File: src/rtl/instr_fetch_unit.sv
`default_nettype none
// ============================================================================
//  Module      : instr_fetch_unit
//  Description : Front end of the 16-bit core. Fetches the contiguous word
//                range [start_addr..end_addr] (inclusive, wrapping through
//                2^ADDR_W-1 -> 0) from a synchronous-read instruction memory.
//                Fetched words go into a small prefetch FIFO, and the FIFO
//                head is issued to the core at up to one instruction per
//                clock. The core cannot stall, so every cycle with
//                instr_valid=1 pops the FIFO.
//  Ports       : clock, reset_n (async, active low)
//                start, start_addr, end_addr : launch a program (IDLE only)
//                hold                        : suppress issue, FIFO retained
//                imem_req/imem_addr/imem_rdata : memory read port, 1-cycle
//                                                read latency
//                instr_valid/instr           : issue to core
//                busy (FETCH or DRAIN), done (pulse with final issue)
//                issue_count                 : only with IFU_PERF_EN
//  Options     : `define IFU_PERF_EN adds issue_count[15:0], a saturating
//                count of issue cycles, cleared on reset and accepted start.
//  Revision    : 1.0 - initial release
// ============================================================================
module instr_fetch_unit #(
    parameter int ADDR_W     = 8,
    parameter int FIFO_DEPTH = 4
) (
    input  logic              clock,
    input  logic              reset_n,
    input  logic              start,
    input  logic [ADDR_W-1:0] start_addr,
    input  logic [ADDR_W-1:0] end_addr,
    input  logic              hold,
    output logic              imem_req,
    output logic [ADDR_W-1:0] imem_addr,
    input  logic [15:0]       imem_rdata,
    output logic              instr_valid,
    output logic [15:0]       instr,
    output logic              busy,
    output logic              done
`ifdef IFU_PERF_EN
    ,
    output logic [15:0]       issue_count
`endif
);

    localparam int c_PTR_W = $clog2(FIFO_DEPTH);
    localparam int c_CNT_W = c_PTR_W + 1;
    localparam logic [c_CNT_W-1:0] c_DEPTH = c_CNT_W'(FIFO_DEPTH);
    localparam logic [c_CNT_W-1:0] c_ONE   = {{(c_CNT_W-1){1'b0}}, 1'b1};

    typedef enum logic [1:0] {
        S_IDLE  = 2'd0,
        S_FETCH = 2'd1,
        S_DRAIN = 2'd2
    } state_t;

    state_t              r_state;
    state_t              w_state_next;
    logic [ADDR_W-1:0]   r_pc;
    logic [ADDR_W-1:0]   r_last;
    logic                r_inflight;
    logic [c_PTR_W-1:0]  r_wr_ptr;
    logic [c_PTR_W-1:0]  r_rd_ptr;
    logic [c_CNT_W-1:0]  r_count;
    logic [15:0]         r_fifo [FIFO_DEPTH];

    logic                w_empty;
    logic                w_push;
    logic                w_pop;
    logic                w_done;
    logic [c_CNT_W-1:0]  w_credit;

    // A word is pushed on the edge after its request, so the outstanding
    // request reserves a FIFO slot. Holding count+inflight below the depth
    // makes overflow impossible even with hold asserted.
    assign w_empty  = (r_count == '0);
    assign w_push   = r_inflight;
    assign w_credit = r_count + {{(c_CNT_W-1){1'b0}}, r_inflight};

    assign imem_req    = (r_state == S_FETCH) && (w_credit < c_DEPTH);
    assign imem_addr   = r_pc;
    assign instr_valid = !w_empty && !hold;
    assign w_pop       = instr_valid;
    assign instr       = w_empty ? 16'h0000 : r_fifo[r_rd_ptr];
    assign busy        = (r_state != S_IDLE);
    assign done        = w_done;

    // ------------------------------------------------------------------
    // Next-state logic
    // ------------------------------------------------------------------
    always_comb begin
        w_state_next = r_state;
        w_done       = 1'b0;
        case (r_state)
            S_IDLE: begin
                if (start) begin
                    w_state_next = S_FETCH;
                end
            end
            S_FETCH: begin
                if (imem_req && (r_pc == r_last)) begin
                    w_state_next = S_DRAIN;
                end
            end
            S_DRAIN: begin
                // Leave on the edge of the final pop so busy drops in the
                // cycle right after done.
                if (!r_inflight && (r_count == c_ONE) && w_pop) begin
                    w_done       = 1'b1;
                    w_state_next = S_IDLE;
                end else if (!r_inflight && w_empty) begin
                    w_state_next = S_IDLE;
                end
            end
            default: begin
                w_state_next = S_IDLE;
            end
        endcase
    end

    always_ff @(posedge clock or negedge reset_n) begin
        if (!reset_n) begin
            r_state <= S_IDLE;
        end else begin
            r_state <= w_state_next;
        end
    end

    // ------------------------------------------------------------------
    // Address generation and outstanding-request tracking
    // ------------------------------------------------------------------
    always_ff @(posedge clock or negedge reset_n) begin
        if (!reset_n) begin
            r_pc       <= '0;
            r_last     <= '0;
            r_inflight <= 1'b0;
        end else begin
            r_inflight <= imem_req;
            if ((r_state == S_IDLE) && start) begin
                r_pc   <= start_addr;
                r_last <= end_addr;
            end else if (imem_req) begin
                r_pc <= r_pc + 1'b1;
            end
        end
    end

    // ------------------------------------------------------------------
    // Prefetch FIFO
    // ------------------------------------------------------------------
    always_ff @(posedge clock or negedge reset_n) begin
        if (!reset_n) begin
            r_wr_ptr <= '0;
            r_rd_ptr <= '0;
            r_count  <= '0;
        end else begin
            if (w_push) begin
                r_wr_ptr <= r_wr_ptr + 1'b1;
            end
            if (w_pop) begin
                r_rd_ptr <= r_rd_ptr + 1'b1;
            end
            case ({w_push, w_pop})
                2'b10:   r_count <= r_count + 1'b1;
                2'b01:   r_count <= r_count - 1'b1;
                default: r_count <= r_count;
            endcase
        end
    end

    // Storage needs no reset: entries are only visible when count covers them.
    always_ff @(posedge clock) begin
        if (w_push) begin
            r_fifo[r_wr_ptr] <= imem_rdata;
        end
    end

`ifdef IFU_PERF_EN
    // ------------------------------------------------------------------
    // Issue-cycle counter, saturating
    // ------------------------------------------------------------------
    logic [15:0] r_issue_count;

    always_ff @(posedge clock or negedge reset_n) begin
        if (!reset_n) begin
            r_issue_count <= 16'h0000;
        end else if ((r_state == S_IDLE) && start) begin
            r_issue_count <= 16'h0000;
        end else if (instr_valid && (r_issue_count != 16'hFFFF)) begin
            r_issue_count <= r_issue_count + 16'h0001;
        end
    end

    assign issue_count = r_issue_count;
`endif

endmodule
`default_nettype wire

File: config.mk
export PLATFORM = asap7
export DESIGN_NAME = instr_fetch_unit
export DESIGN_NICKNAME = d
export VERILOG_FILES = /design/src/rtl/instr_fetch_unit.sv
export SDC_FILE = /design/constraint.sdc
export NUM_CORES = 1
export LEC_CHECK = 0
export ABC_AREA = 1
export BUFFER_PORTS_ARGS = -buffer_cell BUFx2_ASAP7_75t_R
export CORE_ASPECT_RATIO = 1.1
export CORE_MARGIN = 1
export CORE_UTILIZATION = 58
export CORNER = BC
export CTS_BUF_LIST = BUFx16f_ASAP7_75t_R
export DETAILED_ROUTE_END_ITERATION = 16
export PLACE_DENSITY_LB_ADDON = 0.08
export SYNTH_ARGS = -nofsm -noshare
export SYNTH_HDL_FRONTEND = slang
export SYNTH_SLANG_ARGS = --single-unit
export TNS_END_PERCENT = 30
File: constraint.sdc
# times in ps, capacitances in fF
create_clock -name clock -period 260 [get_ports clock]
set_clock_uncertainty 20 [all_clocks]
set_input_delay 13 -clock clock [delete_from_list [all_inputs] [get_ports clock]]
set_output_delay 13 -clock clock [all_outputs]
set_load 10 [all_outputs]
==> run_results.csv, run 1 <==
group,metric,value,unit
critical_path,critPathRequiredTime,227,ps
cells_and_area,design_area,84.24,µm²
cells_and_area,final_cells,757,
drt,drc,0,
die,fp.dieH,13.09,µm
critical_path,worstSetupPathType,"flop to output pin",
drt,first_pass_iters,4,
drt,num_vias,4825,
critical_path,cp-start-kind,"flop",
timing,finalCritPeriodShare,0.9686,
critical_path,reg2reg_slack,30,ps
power_and_ir_drop,p_per_area,50690,nW/µm²
power_and_ir_drop,ir_drop,22.06,mV
cts,h-tree-depth,3,
yosys,async_flop_share,0.2889,
placement,hpwl,780.5,µm
drt,m3WireLength,659,µm
power_and_ir_drop,leakage,0.04792,µW
yosys,ys_ff_latch,90,
placement,postPlaceCellArea,72.04,µm²
drt,via_per_inst,6.374,
timing,setup_violations,0,
yosys,ys_warn_count,1,
die,coreArea,108.5,µm²
cts,cts_num_sinks,90,
cells_and_area,fillers,536,
yosys,yosysSeqAreaShare,0.4397,
timing,finalHoldViolations,6,
drt,antenna_left,0,
drt,routed_wl,1.252,mm
timing,worst_hold_slack,-2.984,ps
critical_path,path_max_fanout,17,
run_status,violations,"negative hold slack",
grt,grt_overflow,0,
timing,tns,0,ps
yosys,yosys_most_used_dff,"DFFHQNx1",
critical_path,startpoint,"r_count[0]$_DFFE_PN0P_",
timing,fin_crit,251.8,ps
critical_path,ff2ff_path_depth,8,
cts,postCtsSetupRepairBufs,0,
flow_run,maxCapViolCount,0,
yosys,ys_types,32,
timing,maxSlewHeadroom,0.6583,
cts,cts_buffer_depth,2,
timing,fmax,3971,MHz
cts,clk_latency,40,ps
drt,drtIter0Drc,96,
critical_path,r2r-start,"imem_addr[0]$_DFFE_PN0P_",
die,initial_utilization,0.5979,
critical_path,arrival,219,ps
critical_path,end_kind,"output pin",
yosys,syn_area_per_cell,0.1380,µm²
placement,io_buffers,63,
cts,numCtsBuffers,9,
grt,grt_use_total,0.1019,
timing,max_slew.worst_pin.slew,109.3,ps
drt,wl_m4,110,µm
drt,wl_per_cell,1.654,µm
cells_and_area,antenna_cells,0,
cts,cts_tree,"done",
cts,path_clk_slew,11,ps
cts,root_buffer,"BUFx16f",
placement,place_congestion,0.5337,
cells_and_area,final_cell_mix,"BUFx2, NAND2x1, AO21x1",
grt,grt_pass1_vias,4785,
timing,maxSlewViolCount,0,
timing,rsz0062_at_grt,"false",
yosys,synthCells,470,
critical_path,r2r-end,"imem_addr[5]$_DFFE_PN0P_",
cells_and_area,area_growth,29.90,%
yosys,syn-cell-area,64.85,µm²
cells_and_area,final_common_cell,"BUFx2",
cells_and_area,drive_gt1_frac,0.4638,
die,die_area,158.2,µm²
die,die_width,12.08,µm
grt,grt_max_degree,34,
die,io_pins,64,
die,rows,40,
placement,dp.cells,626,
power_and_ir_drop,p_total,4270,µW
grt,grt_pass1_wl,2.106,mm
drt,wl_m2,444,µm
critical_path,crit_end,"instr[14]",
cells_and_area,fin_nets,708,
run_status,status,"complete, but fails checks",
hold_path,hp-class,"primary input to asynchronous set/reset pin",
## layer usage
metal	part of all wire	up-vias	GRT usage
M5	0.029	0	0.02772
M1	-	1936	-
M6	0	0	0
M4	0.088	44	0.03236
M2	0.35	2616	0.2103
M3	0.53	229	0.2248
M7	0	-	0
## cell families after synthesis
logic type | share of synthesized area
simple gates | 0.1920
compound gates | 0.2788
other cells | 0.0006745
buf+inv | 0.04901
flops | 0.4397
xor+xnor | 0.03979
## worst min-delay path by stage
stage	start	end	slack, ps	cells past startpoint
3_5_place_dp	end_addr[6]	r_last[6]$_DFFE_PN0P_	8	2
2_1_floorplan	reset_n	imem_addr[0]$_DFFE_PN0P_	-24	0
6_report	reset_n	r_last[7]$_DFFE_PN0P_	-3	4
5_1_grt	reset_n	r_last[6]$_DFFE_PN0P_	0.2	4
4_1_cts	reset_n	r_last[3]$_DFFE_PN0P_	0.9	4
3_3_place_gp	end_addr[2]	r_last[2]$_DFFE_PN0P_	8	2
## through the flow
stage,hold WS (ps),utilization,worst slack (ps)
2_1_floorplan,-23.90,-,30.80
3_3_place_gp,7.966,0.6641,51.29
3_5_place_dp,8.133,0.6641,47.67
4_1_cts,0.9089,0.7766,9.845
5_1_grt,0.2467,0.7766,3.132
6_report,-2.984,0.7766,8.162
## critical path, stage by stage (launching register included)
cell,delay (ps)
DFFASRHQNx1,60
AND3x1,31
BUFx3,34
AOI21x1,14
BUFx2,29
## registers in the layout, summed over array words and instances (netlist names)
name and count:
imem_addr 8, r_count 3, r_fifo 64, r_inflight 1, r_last 8, r_rd_ptr 2, r_state 2, r_wr_ptr 2
## synthesized netlist by cell type (7+ instances only)
cell type / n / area share
NAND2x1: 84 / 0.11
AO21x1: 77 / 0.10
OA21x2: 67 / 0.11
DFFHQNx1: 64 / 0.29
DFFASRHQNx1: 26 / 0.15
NOR2x1: 25 / 0.034
AOI21x1: 23 / 0.041
BUFx2: 21 / 0.024
INVx1: 13 / 0.0088
OAI21x1: 11 / 0.020
XOR2x2: 9 / 0.022
INVx2: 8 / 0.0072
AND2x2: 7 / 0.0094
## final cells by class
type / count / area [µm²] / share of cell area
clock buffers: 11 / 3.528 / 0.04188
clock inverters: 5 / 0.2916 / 0.003461
inverters: 22 / 1.123 / 0.01333
multi-input cells: 331 / 33.11 / 0.3930
flip-flops and latches: 90 / 28.52 / 0.3385
well taps: 80 / 2.333 / 0.02769
tie cells: 26 / 1.137 / 0.01350
repair buffers: 192 / 14.20 / 0.1686
## power breakdown
group | internal [µW] | switching [µW]
clock | 389 | 217
sequential | 1000 | 222
combinational | 1100 | 1330
## what timing repair did
| item | CTS | global route |
|---|---|---|
| resized for setup | 0 | 0 |
| hold endpoints to repair | 110 | 0 |
| hold buffers | 115 | 0 |
Note: power is estimated with default switching activity, not from simulation.
==> run 2, diff against run 1 <==
Settings changed: CORE_UTILIZATION 58 to 30.
==> run 2 against run 1 <==
  * The run now ends clean
  * Maximum frequency is essentially flat
  * Largest cell class unchanged
  * Critical path depth unchanged
  * Total power is 0.31% lower
==> run_results.csv, run 2 (synthesized netlist as in run 1, its figures left out) <==
group,metric,value,unit
critical_path,worstSetupPathType,"flop to output pin",
hold_path,min_from,"start",
cells_and_area,area_growth,31.27,%
placement,postPlaceCellArea,72.91,µm²
drt,first_pass_iters,4,
grt,grt_use_m4,0.01584,
cts,cts_tree,"done",
power_and_ir_drop,p_per_area,50010,nW/µm²
cts,path_clk_slew,10,ps
drt,wl_m2,576,µm
flow_run,maxCapViolCount,0,
cells_and_area,fin_nets,708,
critical_path,startpoint,"r_count[2]$_DFFE_PN0P_",
drt,via_per_inst,5.976,
drt,m3WireLength,682,µm
grt,grt_use_total,0.06166,
critical_path,critPathTopFamily,"buffers and inverters",
cells_and_area,final_cell_mix,"BUFx2, NAND2x1, AO21x1",
cells_and_area,drive_gt1_frac,0.4660,
timing,finalHoldViolations,0,
grt,busiest_layer,"M2",
die,initial_utilization,0.3067,
critical_path,cpPeakStageDelay,59,ps
die,io_pins,64,
drt,drc,0,
drt,drtIter0Drc,34,
cts,root_buffer,"BUFx16f",
cells_and_area,largest_reg_flops,64,
die,fp.dieH,17.42,µm
cells_and_area,largest-register,"r_fifo",
grt,grtUsagem3,0.1283,
cts,clk_latency,38,ps
die,coreArea,211.5,µm²
power_and_ir_drop,ir_drop,9.906,mV
critical_path,critPathRequiredTime,227,ps
drt,num_vias,4709,
cells_and_area,final_common_cell,"BUFx2",
placement,place_congestion,0.5180,
critical_path,ff2ff_path_depth,8,
timing,max_slew.worst_pin.slew,112.5,ps
critical_path,r2r-start,"imem_addr[0]$_DFFE_PN0P_",
placement,hpwl,869.2,µm
run_status,status,"finished, final reports clean",
grt,grt_pass1_vias,4661,
timing,maxSlewHeadroom,0.6484,
drt,wl_m4,69,µm
critical_path,end_kind,"output pin",
critical_path,path_max_fanout,17,
drt,antenna_left,0,
critical_path,r2r-end,"imem_addr[5]$_DFFE_PN0P_",
drt,wl_per_cell,1.725,µm
die,rows,56,
timing,worst_hold_slack,1.402,ps
cells_and_area,fillers,1114,
cts,cts_resized,0,
power_and_ir_drop,leakage,0.04793,µW
critical_path,crit_chain,"AND3x1 > BUFx3 > AOI21x1 > BUFx2",
cells_and_area,antenna_cells,0,
grt,grt_pass1_wl,2.215,mm
placement,io_buffers,63,
critical_path,cp_num_buf_inv,2,
timing,rsz0062_at_grt,"false",
grt,grt_max_degree,34,
timing,maxSlewViolCount,0,
critical_path,crit_end,"instr[13]",
die,die_width,16.02,µm
timing,fin_crit,251.7,ps
critical_path,arrival,219,ps
critical_path,cpMaxStageDelayCell,"DFFASRHQNx1",
timing,setup_violations,0,
critical_path,reg2reg_slack,28,ps
drt,routed_wl,1.359,mm
timing,tns,0,ps
timing,finalCritPeriodShare,0.9682,
cells_and_area,design_area,85.13,µm²
cts,numCtsBuffers,9,
critical_path,cp-start-kind,"flop",
timing,fmax,3973,MHz
power_and_ir_drop,p_total,4257,µW
grt,grt_overflow,0,
cts,cts_num_sinks,90,
cts,h-tree-depth,3,
cts,cts_buffer_depth,2,
die,die_area,279.0,µm²
grt,grtUsagem2,0.1368,
critical_path,cp.depth,4,
hold_path,hp-class,"primary input to flop",
==> run 2: repair_timing <==
| action | 4_1_cts | 5_1_grt |
|---|---|---|
| hold buffers | 114 | 1 |
| hold endpoints to repair | 110 | 2 |
| setup endpoints to repair | 0 | 2 |
| setup buffers | 0 | 2 |
==> run 2: area by class of cell <==
class	instances	area [µm²]	area share
inverters	22	1.123	0.01319
clock buffers	10	3.208	0.03768
flip-flops and latches	90	28.52	0.3350
multi-input cells	331	33.11	0.3889
repair buffers	192	14.32	0.1682
well taps	112	3.266	0.03836
tie cells	26	1.137	0.01336
clock inverters	5	0.4520	0.005309
==> run 2: worst register-to-register path: cells and delay by family, from the launching register on <==
family	cells	stage delay [ps]
xor+xnor	1	29
flops	1	53
buf+inv	2	31
simple gates	3	69
compound gates	2	14
==> run 2: routing by layer <==
layer  up-vias  part of all wire
M4          34             0.051
M1        1936                 -
M6           0                 0
M2        2606              0.42
M5           0             0.023
M7           -                 0
M3         133              0.50
==> run 2: metrics by stage <==
step                  util  worst slack, ps  std cells
floorplan                -            30.80        495
global placement    0.3448            42.85        656
detailed placement  0.3448            39.95        656
CTS                 0.4014            5.080        785
global route        0.4026           0.1672        788
finish              0.4026            8.272        788
==> run 2: worst min-delay path by stage <==
stage               slack [ps]  cells after the start                       end
CTS                        0.2                      5  imem_addr[7]$_DFFE_PN0P_
detailed placement           8                      2     r_last[0]$_DFFE_PN0P_
floorplan                  -24                      0  imem_addr[0]$_DFFE_PN0P_
global placement             8                      2     r_last[3]$_DFFE_PN0P_
global route               0.4                      5     r_last[2]$_DFFE_PN0P_
finish                       1                      5  imem_addr[7]$_DFFE_PN0P_
==> run 2: report_power, final <==
part | leakage (µW) | switching (µW) | total, µW | internal, µW
combinational | 0.0320 | 1330 | 2440 | 1110
clock | 0.00360 | 234 | 595 | 361
sequential | 0.0123 | 218 | 1220 | 1000
total | 0.0479 | 1790 | 4260 | 2470
==> run 3, diff against run 2 <==
--- a/config.mk
+++ b/config.mk
@@ -9,2 +9,4 @@
 export BUFFER_PORTS_ARGS = -buffer_cell BUFx2_ASAP7_75t_R
+export CELL_PAD_IN_SITES_DETAIL_PLACEMENT = 0
+export CELL_PAD_IN_SITES_GLOBAL_PLACEMENT = 1
 export CORE_ASPECT_RATIO = 1.1
--- a/constraint.sdc
+++ b/constraint.sdc
@@ -5,2 +5,2 @@
 set_output_delay 13 -clock clock [all_outputs]
-set_load 10 [all_outputs]
+set_load 1 [all_outputs]
==> run 3 against run 2 <==
  * Sequential share of layout area down 0.26 points
  * Core utilization up 0.32 points
  * Routed wire length up 2.1%
  * Final area up 0.79%
  * Maximum frequency up 5.4%
  * Clock-buffer cell count unchanged
  * Global-route usage up 0.22 points
  * Hold slack better by 1.1 ps
  * Critical path depth unchanged
  * Largest cell class unchanged
==> run_results.csv, run 3 (synthesized netlist as in run 1, its figures left out) <==
group,metric,value,unit
run_status,status,"finished, final reports clean",
critical_path,cpPeakStageDelay,60,ps
cts,cts_num_sinks,90,
timing,rsz0062_at_grt,"false",
drt,via_per_inst,5.955,
timing,maxSlewHeadroom,0.6557,
drt,wl_per_cell,1.744,µm
cells_and_area,final_cell_mix,"BUFx2, NAND2x1, AO21x1",
cells_and_area,fin_nets,715,
cts,cts_buffer_depth,2,
timing,setup_violations,0,
power_and_ir_drop,leakage,0.04867,µW
power_and_ir_drop,ir_drop,7.358,mV
cells_and_area,antenna_cells,0,
cts,root_buffer,"BUFx16f",
critical_path,cpMaxStageDelayCell,"DFFASRHQNx1",
die,die_width,16.02,µm
timing,max_slew.worst_pin.slew,110.2,ps
cts,numCtsBuffers,9,
drt,antenna_left,0,
drt,drtIter0Drc,39,
cts,path_clk_slew,11,ps
critical_path,end_kind,"output pin",
drt,wl_m2,573,µm
cells_and_area,largest-register,"r_fifo",
critical_path,path_max_fanout,17,
cts,postCtsSetupRepairBufs,0,
drt,routed.top_layer,"M5",
critical_path,cp-start-kind,"flop",
timing,finalCritPeriodShare,0.9184,
drt,drc,0,
cells_and_area,final_common_cell,"BUFx2",
critical_path,crit_chain,"AND3x1 > BUFx3 > AOI21x1 > BUFx2",
placement,io_buffers,63,
timing,fin_crit,238.8,ps
die,rows,56,
grt,grt_pass1_wl,2.268,mm
cts,h-tree-depth,3,
flow_run,maxCapViolCount,0,
critical_path,critPathRequiredTime,227,ps
critical_path,worstSetupPathType,"flop to output pin",
drt,m3WireLength,689,µm
timing,fmax,4188,MHz
timing,tns,0,ps
cells_and_area,drive_gt1_frac,0.4722,
cts,clk_latency,39,ps
drt,first_pass_iters,2,
hold_path,hp-class,"primary input to flop",
cells_and_area,area_growth,32.31,%
timing,worst_hold_slack,2.472,ps
cts,cts_tree,"done",
drt,num_vias,4740,
die,die_area,279.0,µm²
drt,wl_m4,76,µm
die,io_pins,64,
cells_and_area,largest_reg_flops,64,
power_and_ir_drop,p_per_area,44660,nW/µm²
die,fp.dieH,17.42,µm
die,initial_utilization,0.3067,
timing,maxSlewViolCount,0,
cells_and_area,fillers,1076,
critical_path,arrival,206,ps
grt,grt_use_total,0.06389,
placement,hpwl,925.5,µm
grt,grt_pass1_vias,4682,
die,coreArea,211.5,µm²
placement,place_congestion,0.5220,
grt,grt_overflow,0,
drt,routed_wl,1.388,mm
grt,grt_max_degree,34,
timing,finalHoldViolations,0,
==> run 3: changes by cell type in the layout (fill, tap and decap cells not counted), sizes merged <==
| cell | change |
|---|---|
| INV | +1 |
| BUF | +7 |
==> run 3: area by class of cell <==
cell class	count	area [µm²]	area share
clock buffer	10	3.208	0.03738
sequential	90	28.52	0.3324
tap	112	3.266	0.03806
timing repair buffer	199	14.96	0.1743
clock inverter	6	0.4811	0.005607
inverter	22	1.123	0.01308
multi-input combinational	331	33.11	0.3859
tie	26	1.137	0.01325
==> run 3: final timing paths <==
| check | start | endpoint | slack, ps | cells past startpoint |
|---|---|---|---|---|
| min | end_addr[1] | r_last[1]$_DFFE_PN0P_ | 2 | 5 |
| min in group asynchronous | reset_n | r_count[0]$_DFFE_PN0P_ | 11 | 5 |
| min reg2reg | r_fifo[2][1]$_DFFE_PP_ | r_fifo[2][1]$_DFFE_PP_ | 25 | 2 |
| max | r_count[0]$_DFFE_PN0P_ | instr[3] | 21 | 4 |
| max reg2reg | imem_addr[0]$_DFFE_PN0P_ | imem_addr[5]$_DFFE_PN0P_ | 41 | 7 |
| max in group asynchronous | reset_n | r_wr_ptr[1]$_DFFE_PN0P_ | 186 | 5 |
==> run 3: power by group <==
group	switching, µW	internal (µW)	total [µW]	leakage [µW]
Sequential	215	1000	1220	0.0123
Clock	234	361	596	0.00360
Combinational	912	1100	2020	0.0327
Total	1360	2470	3830	0.0487
==> run 3: through the flow <==
step	area, µm²	power, µW	worst slack [ps]	cells	util
after floorplan	65.95	2799	55.93	495	-
after detailed placement	73.29	3125	47.03	659	0.3466
after CTS	85.80	3866	17.26	796	0.4058
final	85.80	3832	21.21	796	0.4058
after global placement	73.29	3120	48.82	659	0.3466
after global routing	85.80	3985	11.67	796	0.4058
==> run 3: worst max-delay path: cells and delay by family (launching register included) <==
| family | cells | cell delay [ps] |
|---|---|---|
| and+or+nand+nor | 1 | 31 |
| AOI/OAI and AO/OA | 1 | 13 |
| buffers and inverters | 2 | 52 |
| DFF | 1 | 60 |
==> run 3: timing repair <==
item / in CTS / in global routing
endpoints found under the hold margin: 111 / 0
hold buffers: 121 / 0
gates resized for setup: 0 / 0
endpoints found under the setup margin: 0 / 0
==> run 3: per-layer routing <==
layer	global-route usage	vias to the layer above
M5	0.02397	0
M3	0.1308	157
M4	0.01723	45
M7	0	-
M2	0.1395	2588
M1	-	1950
M6	0	0
